This design was run with modified .lib files in place of the original ASAP7 PDK's. Gate delays, capacitances and power were changed (see the excerpt below), so these are not the results of the original ASAP7. The PDK's .lef, .gds and wire RC files are unchanged.

<file path="src/rtl/timer_counter.sv">
// Memory-mapped programmable down-counter with CTRL/PRESET/COUNT registers and a registered IRQ.
// Define TC_AUTORELOAD_EN to implement MODE 01 auto-reload; otherwise every mode is one-shot.
module timer_counter (
    input  logic        clk,
    input  logic        reset,
    input  logic [31:0] Addr,
    input  logic        WE,
    input  logic [31:0] Din,
    output logic [31:0] Dout,
    output logic        IRQ
);

    typedef enum logic [1:0] {
        S_IDLE,
        S_LOAD,
        S_CNT,
        S_INT
    } state_t;

    state_t      state_q, state_d;
    logic        en_q, en_d;
    logic        im_q, im_d;
    logic [31:0] preset_q, preset_d;
    logic [31:0] count_q, count_d;
    logic        pend_q, pend_d;
    logic        irq_q, irq_d;
    logic [1:0]  mode_rd;
    logic        reload;
    logic        ctrl_wr, preset_wr;

    // The bridge decodes the window; only the word select matters here.
    logic        unused_addr;
    assign unused_addr = ^{Addr[31:4], Addr[1:0]};

    assign ctrl_wr   = WE && (Addr[3:2] == 2'b00);
    assign preset_wr = WE && (Addr[3:2] == 2'b01);

`ifdef TC_AUTORELOAD_EN
    logic [1:0] mode_q, mode_d;
    assign mode_rd = mode_q;
    assign reload  = (mode_q == 2'b01);
    always_comb begin
        mode_d = mode_q;
        if (ctrl_wr) mode_d = Din[2:1];
    end
`else
    assign mode_rd = 2'b00;
    assign reload  = 1'b0;
`endif

    always_comb begin
        state_d  = state_q;
        en_d     = en_q;
        im_d     = im_q;
        preset_d = preset_q;
        count_d  = count_q;
        pend_d   = pend_q;

        case (state_q)
            S_IDLE: begin
                if (en_q) state_d = S_LOAD;
            end
            S_LOAD: begin
                count_d = preset_q;
                state_d = S_CNT;
            end
            S_CNT: begin
                if (!en_q) begin
                    state_d = S_IDLE;
                end else if (count_q > 32'd1) begin
                    count_d = count_q - 32'd1;
                end else begin
                    count_d = '0;
                    pend_d  = 1'b1;
                    state_d = S_INT;
                end
            end
            S_INT: begin
                if (reload) begin
                    pend_d  = 1'b0;
                    state_d = S_LOAD;
                end else begin
                    en_d    = 1'b0;
                    state_d = S_IDLE;
                end
            end
            default: state_d = S_IDLE;
        endcase

        // CPU writes are applied after the hardware updates so they win a same-cycle clash.
        if (ctrl_wr) begin
            en_d   = Din[0];
            im_d   = Din[3];
            pend_d = 1'b0;
        end
        if (preset_wr) preset_d = Din;

        irq_d = im_d & pend_d;
    end

    always_ff @(posedge clk or negedge reset) begin
        if (!reset) begin
            state_q  <= S_IDLE;
            en_q     <= 1'b0;
            im_q     <= 1'b0;
            preset_q <= '0;
            count_q  <= '0;
            pend_q   <= 1'b0;
            irq_q    <= 1'b0;
`ifdef TC_AUTORELOAD_EN
            mode_q   <= '0;
`endif
        end else begin
            state_q  <= state_d;
            en_q     <= en_d;
            im_q     <= im_d;
            preset_q <= preset_d;
            count_q  <= count_d;
            pend_q   <= pend_d;
            irq_q    <= irq_d;
`ifdef TC_AUTORELOAD_EN
            mode_q   <= mode_d;
`endif
        end
    end

    assign IRQ = irq_q;

    always_comb begin
        Dout = '0;
        case (Addr[3:2])
            2'b00:   Dout = {28'd0, im_q, mode_rd, en_q};
            2'b01:   Dout = preset_q;
            2'b10:   Dout = count_q;
            default: Dout = '0;
        endcase
    end

endmodule

</file>
<file path="config.mk">
export PLATFORM = asap7
export DESIGN_NAME = timer_counter
export DESIGN_NICKNAME = d
export VERILOG_FILES = /design/src/rtl/timer_counter.sv
export SDC_FILE = /design/constraint.sdc
export NUM_CORES = 1
export LEC_CHECK = 0
export BUFFER_PORTS_ARGS = -buffer_cell BUFx4_ASAP7_75t_R
export CAP_MARGIN = 10
export CORE_MARGIN = 3
export CORE_UTILIZATION = 30
export CORNER = TC
export DETAILED_ROUTE_END_ITERATION = 10
export PLACE_DENSITY_LB_ADDON = 0.12
export SYNTH_ARGS = -nofsm -noshare
export SYNTH_HDL_FRONTEND = slang
export SYNTH_SLANG_ARGS = --single-unit
export TC_NLDM_LIB_FILES = /design/modified/asap7sc7p5t_AO_RVT_TT_nldm_211120.lib /design/modified/asap7sc7p5t_INVBUF_RVT_TT_nldm_220122.lib /design/modified/asap7sc7p5t_OA_RVT_TT_nldm_211120.lib /design/modified/asap7sc7p5t_SIMPLE_RVT_TT_nldm_211120.lib /design/modified/asap7sc7p5t_SEQ_RVT_TT_nldm_220123.lib
</file>
<file path="constraint.sdc">
# times in ps, capacitances in fF
create_clock -name clk -period 582 [get_ports clk]
set_input_delay 58.2 -clock clk [delete_from_list [all_inputs] [get_ports clk]]
set_output_delay 58.2 -clock clk [all_outputs]
set_load 1 [all_outputs]
</file>
<file path="asap7_excerpts/config.mk">
# Some lines of asap7/config.mk
# The design's config.mk overrides what is set with ?=.
export DONT_USE_CELLS          = *x1p*_ASAP7* *xp*_ASAP7*
export DONT_USE_CELLS          += SDF* ICG*
export MIN_ROUTING_LAYER       ?= M2
export MIN_CLK_ROUTING_LAYER   ?= M4
export MAX_ROUTING_LAYER       ?= M7
</file>
<file path="asap7_excerpts/tech.lef">
# Some lines of asap7/lef/asap7_tech_1x_201209.lef
LAYER M2
  TYPE ROUTING ;
  DIRECTION HORIZONTAL ;
  WIDTH 0.018 ;
  PITCH 0.045 0.036 ;
END M2
LAYER M3
  TYPE ROUTING ;
  DIRECTION VERTICAL ;
  PITCH 0.036 ;
  WIDTH 0.018 ;
END M3
LAYER M4
  TYPE ROUTING ;
  DIRECTION HORIZONTAL ;
  PITCH 0.048 ;
  WIDTH 0.024 ;
END M4
LAYER M5
  TYPE ROUTING ;
  DIRECTION VERTICAL ;
  PITCH 0.048 ;
  WIDTH 0.024 ;
END M5
LAYER M6
  TYPE ROUTING ;
  DIRECTION HORIZONTAL ;
  PITCH 0.064 ;
  WIDTH 0.032 ;
END M6
LAYER M7
  TYPE ROUTING ;
  DIRECTION VERTICAL ;
  PITCH 0.064 ;
  WIDTH 0.032 ;
  TYPE ROUTING ;
  DIRECTION VERTICAL ;
END M7
# Some lines of asap7/lef/asap7sc7p5t_28_R_1x_220121a.lef
SITE asap7sc7p5t
  CLASS CORE ;
  SIZE 0.054 BY 0.270 ;
END asap7sc7p5t
</file>
<file path="asap7_excerpts/setRC.tcl">
# Some lines of asap7/setRC.tcl
# kohm/um and fF/um, for estimates until the routed wires are extracted.
set_layer_rc -layer M2 -resistance 4.62311E-02 -capacitance 1.84542E-01
set_layer_rc -layer M3 -resistance 3.63251E-02 -capacitance 1.53955E-01
set_layer_rc -layer M4 -resistance 2.03083E-02 -capacitance 1.89434E-01
set_layer_rc -layer M5 -resistance 1.93005E-02 -capacitance 1.71593E-01
set_layer_rc -layer M6 -resistance 1.18619E-02 -capacitance 1.76146E-01
set_layer_rc -layer M7 -resistance 1.25311E-02 -capacitance 1.47030E-01
set_wire_rc -signal -resistance 3.23151E-02 -capacitance 1.73323E-01
set_wire_rc -clock -resistance 5.13971E-02 -capacitance 1.44549E-01
</file>
<file path="asap7_excerpts/modified/cells.lib">
/* modified .lib (not the original values) */
/* Excerpt of the modified library that the flow read. It holds, for a selection of cell families,
   the type with the most total area after synthesis (run 1). Some cells of the worst setup path
   after synthesis (run 1) are included. Some of that path's arcs have their delay table, with only
   the index points near the path's slews and loads. Where several tables fit an arc's edges, the
   slowest sets its delay; tables that set no delay on this path are left out. Further tables are
   examples, with their first few index points only. All files have the units and conditions of the
   first. Everything else is left out. */
/* /design/modified/asap7sc7p5t_AO_RVT_TT_nldm_211120.lib (modified) */
library (asap7sc7p5t_AO_RVT_TT_nldm_211120) {
  delay_model : table_lookup;
  capacitive_load_unit (1,ff);
  leakage_power_unit : "1pW";
  time_unit : "1ps";
  voltage_unit : "1V";
  nom_voltage : 0.7;
  lu_table_template (delay_template_7x7_x1) {
    variable_1 : input_net_transition;
    variable_2 : total_output_net_capacitance;
  }
  power_lut_template (power_template_7x7_x1) {
    variable_1 : input_transition_time;
    variable_2 : total_output_net_capacitance;
  }
  cell (AO21x1_ASAP7_75t_R) {
    area : 0.08748;
    leakage_power () {
      value : 240.239;
    }
    pin (Y) {
      direction : output;
      function : "(A1 * A2) + (B)";
      timing () {
        related_pin : "A2";
        timing_sense : positive_unate;
        timing_type : combinational;
        cell_rise (delay_template_7x7_x1) {
          index_1 ("10, 20, 40");
          index_2 ("0.72, 1.44, 2.88");
          values ( \
            "18.8791, 22.2725, 28.4593", \
            "21.8598, 25.2409, 31.4543", \
            "25.9911, 29.4614, 35.8339" \
          );
        }
      }
      internal_power () {
        related_pin : "B";
        when : "(!A1 * !A2)";
        rise_power (power_template_7x7_x1) {
          index_1 ("5, 10, 20");
          index_2 ("0.72, 1.44, 2.88");
          values ( \
            "0.116233, 0.120895, 0.124712", \
            "0.111449, 0.115848, 0.119805", \
            "0.106761, 0.110469, 0.115462" \
          );
        }
      }
    }
    pin (A1) {
      direction : input;
      capacitance : 0.695031;
    }
    pin (A2) {
      direction : input;
      capacitance : 0.712525;
    }
    pin (B) {
      direction : input;
      capacitance : 0.713421;
    }
  }
  cell (AO32x1_ASAP7_75t_R) {
    area : 0.11664;
    pin (Y) {
      direction : output;
      function : "(A1 * A2 * A3) + (B1 * B2)";
      timing () {
        related_pin : "B2";
        timing_sense : positive_unate;
        timing_type : combinational;
        when : "(A1 * A2 * !A3 * B1)";
        cell_rise (delay_template_7x7_x1) {
          index_1 ("5, 10");
          index_2 ("0.72, 1.44");
          values ( \
            "23.3774, 27.4408", \
            "24.5335, 28.605" \
          );
        }
      }
    }
    pin (A1) {
      direction : input;
      capacitance : 0.627999;
    }
    pin (A2) {
      direction : input;
      capacitance : 0.52109;
    }
    pin (A3) {
      direction : input;
      capacitance : 0.581659;
    }
    pin (B1) {
      direction : input;
      capacitance : 0.553814;
    }
    pin (B2) {
      direction : input;
      capacitance : 0.501416;
    }
  }
}
/* /design/modified/asap7sc7p5t_INVBUF_RVT_TT_nldm_220122.lib (modified) */
library (asap7sc7p5t_INVBUF_RVT_TT_nldm_211120) {
  lu_table_template (delay_template_7x7_x1) {
    variable_1 : input_net_transition;
    variable_2 : total_output_net_capacitance;
  }
  cell (BUFx2_ASAP7_75t_R) {
    area : 0.0729;
    leakage_power () {
      value : 225.103;
    }
    pin (Y) {
      direction : output;
      function : "A";
    }
    pin (A) {
      direction : input;
      capacitance : 0.65182;
    }
  }
  cell (BUFx6f_ASAP7_75t_R) {
    area : 0.1458;
    pin (Y) {
      direction : output;
      function : "A";
      timing () {
        related_pin : "A";
        timing_sense : positive_unate;
        timing_type : combinational;
        cell_rise (delay_template_7x7_x1) {
          index_1 ("10, 20, 40, 80");
          index_2 ("5.76, 11.52, 23.04");
          values ( \
            "24.299, 29.7925, 40.0437", \
            "28.5505, 34.0213, 44.2633", \
            "35.076, 40.6069, 50.9", \
            "43.9943, 49.6214, 59.9279" \
          );
        }
      }
    }
    pin (A) {
      direction : input;
      capacitance : 1.4675;
    }
  }
  cell (INVx1_ASAP7_75t_R) {
    area : 0.04374;
    leakage_power () {
      value : 87.4815;
    }
    pin (Y) {
      direction : output;
      function : "!A";
      timing () {
        related_pin : "A";
        timing_sense : negative_unate;
        timing_type : combinational;
        cell_rise (delay_template_7x7_x1) {
          index_1 ("5, 10");
          index_2 ("0.72, 1.44");
          values ( \
            "5.31851, 7.57776", \
            "6.69851, 8.94424" \
          );
        }
      }
    }
    pin (A) {
      direction : input;
      capacitance : 0.669522;
    }
  }
}
/* /design/modified/asap7sc7p5t_OA_RVT_TT_nldm_211120.lib (modified) */
library (asap7sc7p5t_OA_RVT_TT_nldm_211120) {
  lu_table_template (delay_template_7x7_x1) {
    variable_1 : input_net_transition;
    variable_2 : total_output_net_capacitance;
  }
  power_lut_template (power_template_7x7_x1) {
    variable_1 : input_transition_time;
    variable_2 : total_output_net_capacitance;
  }
  cell (OAI22x1_ASAP7_75t_R) {
    area : 0.1458;
    leakage_power () {
      value : 283.27;
    }
    pin (Y) {
      direction : output;
      function : "(!A1 * !A2) + (!B1 * !B2)";
      timing () {
        related_pin : "A1";
        timing_sense : negative_unate;
        timing_type : combinational;
        cell_rise (delay_template_7x7_x1) {
          index_1 ("5, 10");
          index_2 ("0.72, 1.44");
          values ( \
            "8.25928, 10.6237", \
            "9.25568, 11.6271" \
          );
        }
      }
      internal_power () {
        related_pin : "B2";
        when : "(!A1 * A2 * !B1)";
        rise_power (power_template_7x7_x1) {
          index_1 ("5, 10, 20");
          index_2 ("0.72, 1.44, 2.88");
          values ( \
            "0.268016, 0.268601, 0.269688", \
            "0.263773, 0.263875, 0.266799", \
            "0.260199, 0.261612, 0.263431" \
          );
        }
      }
    }
    pin (A1) {
      direction : input;
      capacitance : 1.42346;
    }
    pin (A2) {
      direction : input;
      capacitance : 1.60691;
    }
    pin (B1) {
      direction : input;
      capacitance : 1.30173;
    }
    pin (B2) {
      direction : input;
      capacitance : 1.49198;
    }
  }
}
/* /design/modified/asap7sc7p5t_SIMPLE_RVT_TT_nldm_211120.lib (modified) */
library (asap7sc7p5t_SIMPLE_RVT_TT_nldm_211120) {
  lu_table_template (delay_template_7x7_x1) {
    variable_1 : input_net_transition;
    variable_2 : total_output_net_capacitance;
  }
  cell (AND2x2_ASAP7_75t_R) {
    area : 0.08748;
    leakage_power () {
      value : 251.64;
    }
    pin (Y) {
      direction : output;
      function : "(A * B)";
    }
    pin (A) {
      direction : input;
      capacitance : 0.657323;
    }
    pin (B) {
      direction : input;
      capacitance : 0.715798;
    }
  }
  cell (AND3x1_ASAP7_75t_R) {
    area : 0.08748;
    pin (Y) {
      direction : output;
      function : "(A * B * C)";
      timing () {
        related_pin : "B";
        timing_sense : positive_unate;
        timing_type : combinational;
        cell_rise (delay_template_7x7_x1) {
          index_1 ("20, 40");
          index_2 ("0.72, 1.44, 2.88");
          values ( \
            "28.9981, 33.0876, 40.1754", \
            "33.2814, 37.511, 44.7069" \
          );
        }
      }
    }
    pin (A) {
      direction : input;
      capacitance : 0.802067;
    }
    pin (B) {
      direction : input;
      capacitance : 0.7521;
    }
    pin (C) {
      direction : input;
      capacitance : 0.751114;
    }
  }
  cell (AND4x1_ASAP7_75t_R) {
    area : 0.10206;
    pin (Y) {
      direction : output;
      function : "(A * B * C * D)";
      timing () {
        related_pin : "A";
        timing_sense : positive_unate;
        timing_type : combinational;
        cell_rise (delay_template_7x7_x1) {
          index_1 ("40, 80, 160");
          index_2 ("1.44, 2.88");
          values ( \
            "43.4957, 51.1772", \
            "51.4334, 59.2875", \
            "63.2587, 71.1473" \
          );
        }
      }
      timing () {
        related_pin : "C";
        timing_sense : positive_unate;
        timing_type : combinational;
        cell_rise (delay_template_7x7_x1) {
          index_1 ("5, 10, 20, 40");
          index_2 ("1.44, 2.88");
          values ( \
            "36.6128, 44.2884", \
            "37.7279, 45.4073", \
            "39.7315, 47.4033", \
            "43.4506, 51.1617" \
          );
        }
      }
    }
    pin (A) {
      direction : input;
      capacitance : 0.808683;
    }
    pin (B) {
      direction : input;
      capacitance : 0.751429;
    }
    pin (C) {
      direction : input;
      capacitance : 0.747053;
    }
    pin (D) {
      direction : input;
      capacitance : 0.772179;
    }
  }
  cell (NAND2x1_ASAP7_75t_R) {
    area : 0.08748;
    leakage_power () {
      value : 165.136;
    }
    pin (Y) {
      direction : output;
      function : "(!A) + (!B)";
      timing () {
        related_pin : "A";
        timing_sense : negative_unate;
        timing_type : combinational;
        cell_rise (delay_template_7x7_x1) {
          index_1 ("5, 10, 20");
          index_2 ("0.72, 1.44, 2.88");
          values ( \
            "7.8866, 10.1394, 14.5333", \
            "9.1903, 11.517, 15.8963", \
            "11.9705, 14.2534, 18.687" \
          );
        }
      }
    }
    pin (A) {
      direction : input;
      capacitance : 1.0694;
    }
    pin (B) {
      direction : input;
      capacitance : 1.06956;
    }
  }
  cell (NOR2x1_ASAP7_75t_R) {
    area : 0.08748;
    leakage_power () {
      value : 169.87;
    }
    pin (Y) {
      direction : output;
      function : "(!A * !B)";
      timing () {
        related_pin : "A";
        timing_sense : negative_unate;
        timing_type : combinational;
        cell_rise (delay_template_7x7_x1) {
          index_1 ("5, 10, 20");
          index_2 ("0.72, 1.44");
          values ( \
            "7.02708, 9.15136", \
            "8.16553, 10.3066", \
            "9.97305, 12.3555" \
          );
        }
      }
    }
    pin (A) {
      direction : input;
      capacitance : 0.89121;
    }
    pin (B) {
      direction : input;
      capacitance : 0.90529;
    }
  }
  cell (OR3x1_ASAP7_75t_R) {
    area : 0.08748;
    leakage_power () {
      value : 184.731;
    }
    pin (Y) {
      direction : output;
      function : "(A) + (B) + (C)";
      timing () {
        related_pin : "A";
        timing_sense : positive_unate;
        timing_type : combinational;
        cell_rise (delay_template_7x7_x1) {
          index_1 ("5, 10, 20");
          index_2 ("0.72, 1.44");
          values ( \
            "10.1116, 12.4374", \
            "11.3851, 13.7065", \
            "13.5701, 15.8971" \
          );
        }
      }
    }
    pin (A) {
      direction : input;
      capacitance : 0.745301;
    }
    pin (B) {
      direction : input;
      capacitance : 0.696858;
    }
    pin (C) {
      direction : input;
      capacitance : 0.697218;
    }
  }
  cell (TIEHIx1_ASAP7_75t_R) {
    area : 0.04374;
    leakage_power () {
      value : 1.09604;
    }
    pin (H) {
      direction : output;
      function : "1";
    }
  }
  cell (XNOR2x2_ASAP7_75t_R) {
    area : 0.16038;
    leakage_power () {
      value : 248.364;
    }
    pin (Y) {
      direction : output;
      function : "(A * B) + (!A * !B)";
      timing () {
        related_pin : "A";
        timing_sense : positive_unate;
        timing_type : combinational;
        when : "B";
        cell_rise (delay_template_7x7_x1) {
          index_1 ("5, 10");
          index_2 ("1.44, 2.88");
          values ( \
            "16.3112, 19.0639", \
            "17.1712, 19.9236" \
          );
        }
      }
    }
    pin (A) {
      direction : input;
      capacitance : 1.06992;
    }
    pin (B) {
      direction : input;
      capacitance : 1.03438;
    }
  }
}
/* /design/modified/asap7sc7p5t_SEQ_RVT_TT_nldm_220123.lib (modified) */
library (asap7sc7p5t_SEQ_RVT_TT_nldm_220123) {
  lu_table_template (delay_template_7x7) {
    variable_1 : input_net_transition;
    variable_2 : total_output_net_capacitance;
  }
  power_lut_template (passive_power_template_7x1) {
    variable_1 : input_transition_time;
  }
  cell (DFFASRHQNx1_ASAP7_75t_R) {
    area : 0.37908;
    leakage_power () {
      value : 346.266;
    }
    pin (QN) {
      direction : output;
      function : "IQN";
      timing () {
        related_pin : "CLK";
        timing_sense : non_unate;
        timing_type : rising_edge;
        cell_rise (delay_template_7x7) {
          index_1 ("5, 10");
          index_2 ("2.88, 5.76");
          values ( \
            "55.2514, 67.2424", \
            "56.7208, 68.7126" \
          );
        }
      }
    }
    pin (CLK) {
      direction : input;
      capacitance : 0.50456;
      internal_power () {
        when : "(!D * !RESETN * !SETN * !QN)";
        rise_power (passive_power_template_7x1) {
          index_1 ("5, 10, 20");
          values ( \
            "0.221622, 0.21921, 0.215159" \
          );
        }
      }
    }
    pin (D) {
      direction : input;
      capacitance : 0.61223;
    }
    pin (RESETN) {
      direction : input;
      capacitance : 0.806371;
    }
    pin (SETN) {
      direction : input;
      capacitance : 1.1766;
    }
    ff (IQN,IQNN) {
      clear : "!SETN";
      clocked_on : "CLK";
      next_state : "!D";
      preset : "!RESETN";
    }
  }
}
</file>
# results with the modified .lib
The excerpt's cells in the synthesized netlist (run 1)
{ "synth_cell_usage": {"columns": ["cell_type", "count", "area_um2"], "rows": [
  ["DFFASRHQNx1", 70, 26.536],
  ["OAI22x1", 36, 5.249],
  ["AO21x1", 54, 4.724],
  ["NOR2x1", 36, 3.149],
  ["NAND2x1", 35, 3.062],
  ["AO32x1", 21, 2.449],
  ["AND2x2", 24, 2.100],
  ["AND4x1", 20, 2.041],
  ["AND3x1", 20, 1.750],
  ["OR3x1", 17, 1.487],
  ["BUFx2", 20, 1.458],
  ["INVx1", 33, 1.443],
  ["BUFx6f", 7, 1.021],
  ["XNOR2x2", 1, 0.160],
  ["TIEHIx1", 1, 0.044],
  ["types not in the excerpt (27)", 99, 12.597],
  ["total", 494, 69.270]
]} }

Slew, load and delay along the worst setup path after synthesis (run 1)
Ideal clock, no wire load.
{ "synth_launch": {"path_type": "reg2reg", "launch_clock_arrival_ps": 0.0} }
{ "synth_path_arcs": {"columns": ["cell_type", "arc", "edge_in_out", "input_slew_ps", "fanout", "load_fF", "cell_delay_ps"], "rows": [
  ["DFFASRHQNx1", "CLK -> QN", "rise -> rise", 0.0, 6, 5.11, 63.1],
  ["AND4x1", "A -> Y", "rise -> rise", 49.2, 1, 1.47, 45.5],
  ["BUFx6f", "A -> Y", "rise -> rise", 24.0, 9, 7.35, 31.4],
  ["AND4x1", "C -> Y", "rise -> rise", 19.8, 1, 1.47, 39.8],
  ["BUFx6f", "A -> Y", "rise -> rise", 23.5, 8, 8.46, 32.3],
  ["AND3x1", "B -> Y", "rise -> rise", 21.8, 1, 0.71, 29.3],
  ["AO21x1", "A2 -> Y", "rise -> rise", 14.8, 1, 0.50, 19.3],
  ["AO32x1", "B2 -> Y", "rise -> rise", 9.9, 1, 0.61, 23.9]
]} }
{ "synth_capture": {"arrival_time_ps": 284.5, "t_required_ps": 563.0, "path_slack_ps": 278.5} }

# results with the modified .lib
==> flow_metrics.tcl, run 1 <==
set metrics [dict create \
    path_class "reg2reg" \
    drv_cap 0 \
    pre_cts_ws_ps 189 \
    core_um2 225 \
    h-tree-depth 3 \
    clock_sinks 70 \
    fin_tns_setup_ps 0 \
    status "complete, no violations" \
    drc 0 \
    vias 5304 \
    io_pins 100 \
    required_ps 659 \
    clk_pin_slew_worst_paths_ps 31 \
    die_area_um2 449 \
    clock_latency_ps 91 \
    cts-resized-gates 0 \
    via_per_inst 7.10 \
    synth_top_area_frac 0.383 \
    grt_max_degree 71 \
    finish.instance_area_um2 82.6 \
    grt_pass1_vias 5020 \
    port_buffers 69 \
    period_minus_slack_ps 404 \
    synth-seq-cells 70 \
    gp_congestion 0.544 \
    start_util 0.309 \
    drtPass1Iterations 4 \
    leakagePower_uw 0.0912 \
    ys_types 42 \
    crit_arrival_ps 481 \
    synthTopCellsByCount "DFFASRHQNx1 (70), AO21x1 (54), NOR2x1 (36), OAI22x1 (36), NAND2x1 (35)" \
    rsz0062_at_grt "no" \
    grt_use_total 0.0493 \
    max_freq_mhz 2480 \
    holdWs_ps 15.5 \
    synthTopCellsByArea "DFFASRHQNx1 (38%), OAI22x1 (7.6%), AO21x1 (6.8%), NOR2x1 (4.5%), NAND2x1 (4.4%)" \
    power_density_mw_per_mm2 8890 \
    synth-async-reset-ratio 1.00 \
    fillers 1173 \
    cts_root_buffer "BUFx4" \
    overflow 0 \
    wl_um 1870 \
    worstMarginPinSlew_ps 268 \
    cts_setup_buffers 0 \
    antenna_cells 0 \
    cts_buffers 9 \
    crit_path_start_kind "flip-flop" \
    layout-drive-gt1-share 0.295 \
    cts_hold_buf 30 \
    post_synth_instance_area_um2 69.3 \
    yosys_warnings 1 \
    avgSynthCellArea_um2 0.140 \
    drt-initial-drc-count 141 \
    seq_area_frac_synth 0.383 \
    synthFlopType "DFFASRHQNx1" \
    syn_inst 494 \
    final_hold_viol_count 0 \
    cts_tree "built" \
    ir_drop_mv 1.81 \
    cp_max_fo 22 \
    synth_top_area_cell "DFFASRHQNx1" \
    hpwl_um 1340 \
    die_w_um 21.2 \
    postPlaceCellArea_um2 78.4 \
    report.final.slew_viol_count 0 \
    fp.dieH_um 21.2 \
    row_count 55 \
    clock_skew_ps 7.06 \
    num-nets-final 699 \
    worstHoldPathType "in2reg" \
    area_delta_synth_final_pct 19.3 \
    setup_slack_ps 178 \
    ant_nets 0 \
    grt_pass1_wl_um 2840 \
    finalCritPeriodShare 0.694 \
    clockBufferDepth 2 \
    end_kind "flip-flop" \
    slew-limit-headroom 0.164 \
    finalSetupViolCount 0 \
    drt-wirelength-per-cell_um 2.50 \
    yosysMostFrequentCell "DFFASRHQNx1" \
]
==> path summary, 6_finish.rpt <==
kind                                          start                       end  slack (ps)  depth (start not counted)
min reg2reg                preset_q[31]$_DFFE_PN0P_   count_q[31]$_DFFE_PN0P_          55                          1
max                          state_q[0]$_DFFE_PN0P_    count_q[1]$_DFFE_PN0P_         178                          6
max in group asynchronous                     reset   count_q[18]$_DFFE_PN0P_         498                          1
min in group asynchronous                     reset   preset_q[5]$_DFFE_PN0P_          18                          1
min                                         Din[24]  preset_q[24]$_DFFE_PN0P_          15                          3
max reg2reg                  state_q[0]$_DFFE_PN0P_    count_q[1]$_DFFE_PN0P_         178                          6
==> flip-flops by register name (all words and copies together), names as in the netlist <==
name      cells
count_q      32
IRQ           1
en_q          1
state_q       2
preset_q     32
pend_q        1
im_q          1
==> power breakdown <==
part | internal (uW) | switching, uW | total [uW]
Sequential | 163 | 109 | 271
Clock | 56.9 | 60.7 | 118
Combinational | 161 | 184 | 345
Total | 381 | 353 | 734
==> critical path: stages, from the launching register on <==
cell and delay (ps):
DFFASRHQNx1 77, INVx1 47, OR3x1 78, AND2x4 62, INVx2 39, AND5x1 54, OR3x1 14
==> per-stage QoR <==
step,util,power (uW),std cells
2_1_floorplan,-,582,563
3_3_place_gp,0.349,616,700
3_5_place_dp,0.349,619,700
4_1_cts,0.368,740,746
5_1_grt,0.368,765,747
6_report,0.368,734,747
==> metal layers <==
metal	GRT usage	share of wire	wire length (um)	vias to the layer above
M3	0.0950	0.47	886	244
M2	0.107	0.40	752	3004
M7	0	0	0	-
M4	0.0210	0.079	147	64
M1	-	-	-	1992
M5	0.0171	0.042	79	0
M6	0	0	0	0
==> logic make-up after synthesis <==
logic type	share of synthesized area
DFF	0.383
buffers and inverters	0.0899
xor gates and xnor gates	0.00463
other	0.000631
AOI/OAI and AO/OA	0.267
and+or+nand+nor	0.255
==> final cells by class <==
type | instances | area [um^2] | share of cell area
clock buffers | 13 | 1.74 | 0.0210
clock inverters | 3 | 0.248 | 0.00300
inverters | 34 | 1.50 | 0.0182
multi-input cells | 341 | 36.5 | 0.441
flip-flops and latches | 70 | 26.5 | 0.321
well taps | 110 | 3.21 | 0.0388
tie cells | 70 | 3.06 | 0.0371
repair buffers | 106 | 9.89 | 0.120
==> layout by cell type, fill, tap and decap left out, types with 2 or more instances in the layout <==
cell         count
AND2x2          24
AND2x4           2
AND3x1          20
AND4x1          20
AND4x2           6
AND5x1           7
AND5x2           2
AO21x1          54
AO31x2           4
AO32x1          21
AOI21x1         11
BUFx10           4
BUFx2           31
BUFx3            5
BUFx4           78
DFFASRHQNx1     70
INVx1           33
INVx4            2
NAND2x1         35
NAND3x1          3
NOR2x1          36
OA211x2          8
OA21x2          10
OAI21x1          9
OAI22x1         36
OR3x1           17
OR4x1            3
TIEHIx1         70
(Power assumes the default switching activity.)
==> run 2: changes to the inputs <==
Settings changed: ABC_AREA from default to 1.
Clock period 582 ps to 350 ps, I/O delays scaled along.
# results with the modified .lib
==> flow_metrics.tcl, run 2 <==
set metrics [dict create \
    status "complete, no violations" \
    num-nets-final 811 \
    cpMostUsedCell "BUFx4" \
    clockBufferDepth 2 \
    drc 0 \
    finish.instance_area_um2 88.5 \
    synth-async-reset-ratio 1.00 \
    slew-limit-headroom 0.407 \
    crit_buf_inv 5 \
    max_freq_mhz 3240 \
    synth-xor-area-share 0.0637 \
    syn_inst 581 \
    layout-drive-gt1-share 0.252 \
    synth-adder-area-share 0 \
    cts_setup_buffers 0 \
    core_um2 235 \
    vias 5239 \
    drt-initial-drc-count 107 \
    row_count 56 \
    rr_startpoint "state_q[0]$_DFFE_PN0P_" \
    antenna_cells 0 \
    r2r_slack_ps 63 \
    crit_family "buffers and inverters" \
    r2r_end "count_q[27]$_DFFE_PN0P_" \
    h-tree-depth 3 \
    synth-seq-cells 70 \
    start_util 0.310 \
    final_common_cell "NOR2x1" \
    grtUsagem4 0.0193 \
    end_kind "primary output" \
    drtPass1Iterations 4 \
    avgSynthCellArea_um2 0.126 \
    yosys_warnings 1 \
    cp.depth 7 \
    clock_skew_ps 7.19 \
    area_delta_synth_final_pct 21.3 \
    ant_nets 0 \
    worstHoldPathType "in2reg" \
    finalCritPeriodShare 0.882 \
    ir_drop_mv 3.26 \
    grt_pass1_wl_um 2740 \
    busiest_layer "M2" \
    use_m3 0.0868 \
    grt_use_total 0.0468 \
    synthTopCellsByCount "NOR2x1 (127), INVx1 (77), NAND2x1 (76)" \
    port_buffers 69 \
    yosysMostFrequentCell "NOR2x1" \
    synthTopCellsByArea "DFFASRHQNx1 (36%), NOR2x1 (15%), NAND2x1 (9.1%), AO21x1 (7.8%), XOR2x2 (6.4%)" \
    wl_um 1770 \
    fin_tns_setup_ps 0 \
    cp_max_fo 28 \
    crit_path_start_kind "input pin" \
    via_per_inst 6.08 \
    synth_comb_area_leader "simple AND/OR/NAND/NOR gates" \
    report.final.slew_viol_count 0 \
    die_w_um 21.6 \
    post_synth_instance_area_um2 73.0 \
    crit_arrival_ps 274 \
    grt_pass1_vias 4970 \
    postPlaceCellArea_um2 83.9 \
    synth_compound_area_frac 0.166 \
    worstSetupEndpoint "Dout[17]" \
    path_cells "BUFx2, BUFx4, INVx1, NOR2x1, BUFx3, AO22x1, BUFx4" \
    ys_types 26 \
    drv_cap 0 \
    cts_tree "built" \
    overflow 0 \
    yosys.area_share.simple 0.315 \
    slowest_stage "BUFx3" \
    clock_sinks 70 \
    leakagePower_uw 0.0946 \
    crit_start "Addr[2]" \
    final_hold_viol_count 0 \
    synth_top_area_cell "DFFASRHQNx1" \
    rsz0062_at_grt "no" \
    grt_max_degree 49 \
    die_area_um2 466 \
    cp_slowest_stage_delay_ps 56 \
    cts_root_buffer "BUFx4" \
    m2_usage 0.108 \
    final_cell_mix "NOR2x1 (127), BUFx4 (78), INVx1 (77)" \
    drt-wirelength-per-cell_um 2.05 \
    path_class "in2out" \
    worstMarginPinSlew_ps 190 \
    cts_buffers 9 \
    cts-resized-gates 0 \
    period_minus_slack_ps 309 \
    seq_area_frac_synth 0.364 \
    largestRegisters "count_q x32, preset_q x32, state_q x2" \
    clock_latency_ps 89 \
    required_ps 315 \
    power_density_mw_per_mm2 14000 \
    clk_pin_slew_worst_paths_ps 30 \
    io_pins 100 \
    gp_congestion 0.523 \
    fp.dieH_um 21.6 \
    finalSetupViolCount 0 \
    hpwl_um 1310 \
    r2r_cells 6 \
    synth_top_area_frac 0.364 \
    synthFlopType "DFFASRHQNx1" \
]
run 2: stage by stage:
| step | setup WS (ps) | std cells | power [uW] | hold WS, ps | util |
|---|---|---|---|---|---|
| floorplan | 116 | 650 | 975 | 17.0 | - |
| global placement | 69.3 | 808 | 1050 | 48.9 | 0.357 |
| detailed placement | 67.5 | 808 | 1060 | 49.4 | 0.357 |
| CTS | 52.4 | 859 | 1250 | 0.324 | 0.376 |
| global route | 31.5 | 861 | 1300 | 1.09 | 0.376 |
| finish | 41.3 | 861 | 1240 | 7.94 | 0.376 |
run 2: per-layer routing:
layer	vias up	part of all wire	routed length (um)
M7	-	0	0
M4	48	0.076	135
M6	0	0	0
M3	184	0.45	791
M2	2921	0.44	779
M5	0	0.035	62
M1	2086	-	-
run 2: worst min-delay path by stage:
stage | from | to | cells after the start
floorplan | reset | IRQ$_DFF_PN0_ | 0
global placement | count_q[31]$_DFFE_PN0P_ | count_q[31]$_DFFE_PN0P_ | 1
detailed placement | count_q[31]$_DFFE_PN0P_ | count_q[31]$_DFFE_PN0P_ | 1
CTS | Addr[3] | im_q$_DFF_PN0_ | 4
global route | Din[3] | im_q$_DFF_PN0_ | 3
finish | Din[3] | im_q$_DFF_PN0_ | 3
run 2: power breakdown:
part / switching, uW / internal, uW / leakage, uW
clock network: 93.8 / 88.5 / 0.00384
registers: 104 / 272 / 0.0146
logic: 369 / 309 / 0.0762
run 2: worst reg2reg max path: cells and delay by family (launching register included):
family | cells | stage delay (ps)
buf+inv | 2 | 83
simple gates | 4 | 122
flops | 1 | 66
run 2: repair_timing:
action | CTS | global route
endpoints found under the hold margin | 54 | 1
endpoints found under the setup margin | 0 | 0
hold buffers | 35 | 2
run 2: kinds of logic after synthesis:
logic type / after synthesis
simple gates: 253
compound gates: 118
buf+inv: 110
flops: 70
xor+xnor: 29
other cells: 1
run 2: area by class of cell:
type | count | area (um^2)
Fill cell | 1238 | 147
Multi-Input combinational cell | 400 | 39.7
Sequential cell | 70 | 26.5
Timing Repair Buffer | 113 | 10.5
Inverter | 80 | 3.57
Tap cell | 112 | 3.27
Tie cell | 70 | 3.06
Clock buffer | 14 | 1.72
Clock inverter | 2 | 0.146
==> run 3: changes to the inputs <==
Settings changed: GPL_TIMING_DRIVEN from default to 0, MAX_ROUTING_LAYER from default to M5.
# results with the modified .lib
==> flow_metrics.tcl, run 3 (same netlist as run 2, synthesis figures left out) <==
set metrics [dict create \
    cts_tree "built" \
    fp.dieH_um 21.6 \
    clock_latency_ps 90 \
    cts-resized-gates 0 \
    clock_sinks 70 \
    drv_cap 0 \
    hpwl_um 1510 \
    crit_path_start_kind "input pin" \
    drtPass1Iterations 4 \
    overflow 0 \
    crit_family "buffers and inverters" \
    die_area_um2 466 \
    cts_setup_buffers 0 \
    crit_arrival_ps 259 \
    layout-drive-gt1-share 0.272 \
    clock_skew_ps 7.91 \
    grt_use_total 0.0663 \
    cp_slowest_stage_delay_ps 48 \
    max_freq_mhz 3400 \
    worstHoldPathType "in2async" \
    h-tree-depth 3 \
    drc 0 \
    holdWs_ps -2.43 \
    row_count 56 \
    setup_slack_ps 55.8 \
    path_class "in2out" \
    cts_buffers 9 \
    grt_pass1_wl_um 2940 \
    num-nets-final 832 \
    grt_max_degree 71 \
    finalSetupViolCount 0 \
    ir_drop_mv 3.29 \
    worstMarginPinSlew_ps 270 \
    rsz0062_at_grt "no" \
    area_delta_synth_final_pct 24.1 \
    vias 5385 \
    clockBufferDepth 2 \
    drt-wirelength-per-cell_um 2.22 \
    m3_length_um 901 \
    wl_um 1950 \
    status "finished, violations left" \
    wl_m2_um 852 \
    crit_buf_inv 5 \
    drt-initial-drc-count 100 \
    final_common_cell "NOR2x1" \
    grt_pass1_vias 5141 \
    leakagePower_uw 0.100 \
    pre_cts_ws_ps 56.0 \
    start_util 0.310 \
    via_per_inst 6.11 \
    gp_congestion 0.570 \
    period_minus_slack_ps 294 \
    largestRegisters "count_q x32, preset_q x32, state_q x2" \
    cp_max_fo 10 \
    wl_m4_um 141 \
    slew-limit-headroom 0.157 \
    violations "hold timing" \
    fin_tns_setup_ps 0 \
    clk_pin_slew_worst_paths_ps 35 \
    fillers 1263 \
    ant_nets 0 \
    finalCritPeriodShare 0.841 \
    required_ps 315 \
    slowest_stage "BUFx2" \
    io_pins 100 \
    final_hold_viol_count 2 \
    die_w_um 21.6 \
    cts_root_buffer "BUFx4" \
    power_density_mw_per_mm2 14200 \
    core_um2 235 \
    end_kind "primary output" \
    report.final.slew_viol_count 0 \
    final_cell_mix "NOR2x1 (127), INVx1 (77), BUFx4 (77)" \
    port_buffers 68 \
    path_cells "BUFx2, BUFx4, NOR2x1, BUFx6f, BUFx2, AO22x1, BUFx4" \
    antenna_cells 0 \
]
run 3: per-layer routing:
| layer | GRT usage | share of wire | up-vias |
|---|---|---|---|
| M5 | 0.0137 | 0.030 | 0 |
| M7 | - | 0 | - |
| M6 | - | 0 | 0 |
| M3 | 0.0974 | 0.46 | 213 |
| M1 | - | - | 2127 |
| M2 | 0.118 | 0.44 | 2994 |
| M4 | 0.0191 | 0.072 | 51 |
run 3: per-stage QoR:
step	total power, uW	cells	cell area, um^2	hold slack [ps]	utilization
floorplan	975	650	76.0	17.0	-
global placement	1100	830	86.2	49.1	0.367
detailed placement	1110	830	86.2	49.6	0.367
CTS	1290	878	90.3	1.46	0.384
global route	1340	881	90.5	0.703	0.385
finish	1280	881	90.5	-2.43	0.385
run 3: what timing repair did:
item / in CTS / in global routing
endpoints found under the hold margin: 34 / 1
endpoints found under the setup margin: 0 / 0
hold buffers: 33 / 3
run 3: layout make-up:
cell class / count / area, um^2 / area share
Buffer: 30 / 3.09 / 0.0341
Clock buffer: 13 / 1.57 / 0.0174
Clock inverter: 2 / 0.160 / 0.00177
Inverter: 80 / 3.57 / 0.0395
Multi-Input combinational cell: 400 / 39.7 / 0.439
Sequential cell: 70 / 26.5 / 0.293
Tap cell: 112 / 3.27 / 0.0361
Tie cell: 70 / 3.06 / 0.0338
Timing Repair Buffer: 104 / 9.56 / 0.106
run 3: path summary, 6_finish.rpt:
check / slack [ps] / end / cells past startpoint / start
setup / recovery: 56 / Dout[11] / 7 / Addr[3]
max in group asynchronous: 280 / count_q[25]$_DFFE_PN0P_ / 1 / reset
setup reg to reg: 83 / count_q[3]$_DFFE_PN0P_ / 9 / count_q[12]$_DFFE_PN0P_
min in group clk: 9 / preset_q[26]$_DFFE_PN0P_ / 3 / WE
hold / removal: -2 / preset_q[7]$_DFFE_PN0P_ / 1 / reset
hold reg to reg: 48 / count_q[31]$_DFFE_PN0P_ / 1 / count_q[31]$_DFFE_PN0P_
run 3: where the power goes:
part / internal [uW] / switching [uW]
Combinational: 340 / 393
Clock: 82.0 / 95.3
Sequential: 273 / 100
Total: 694 / 588
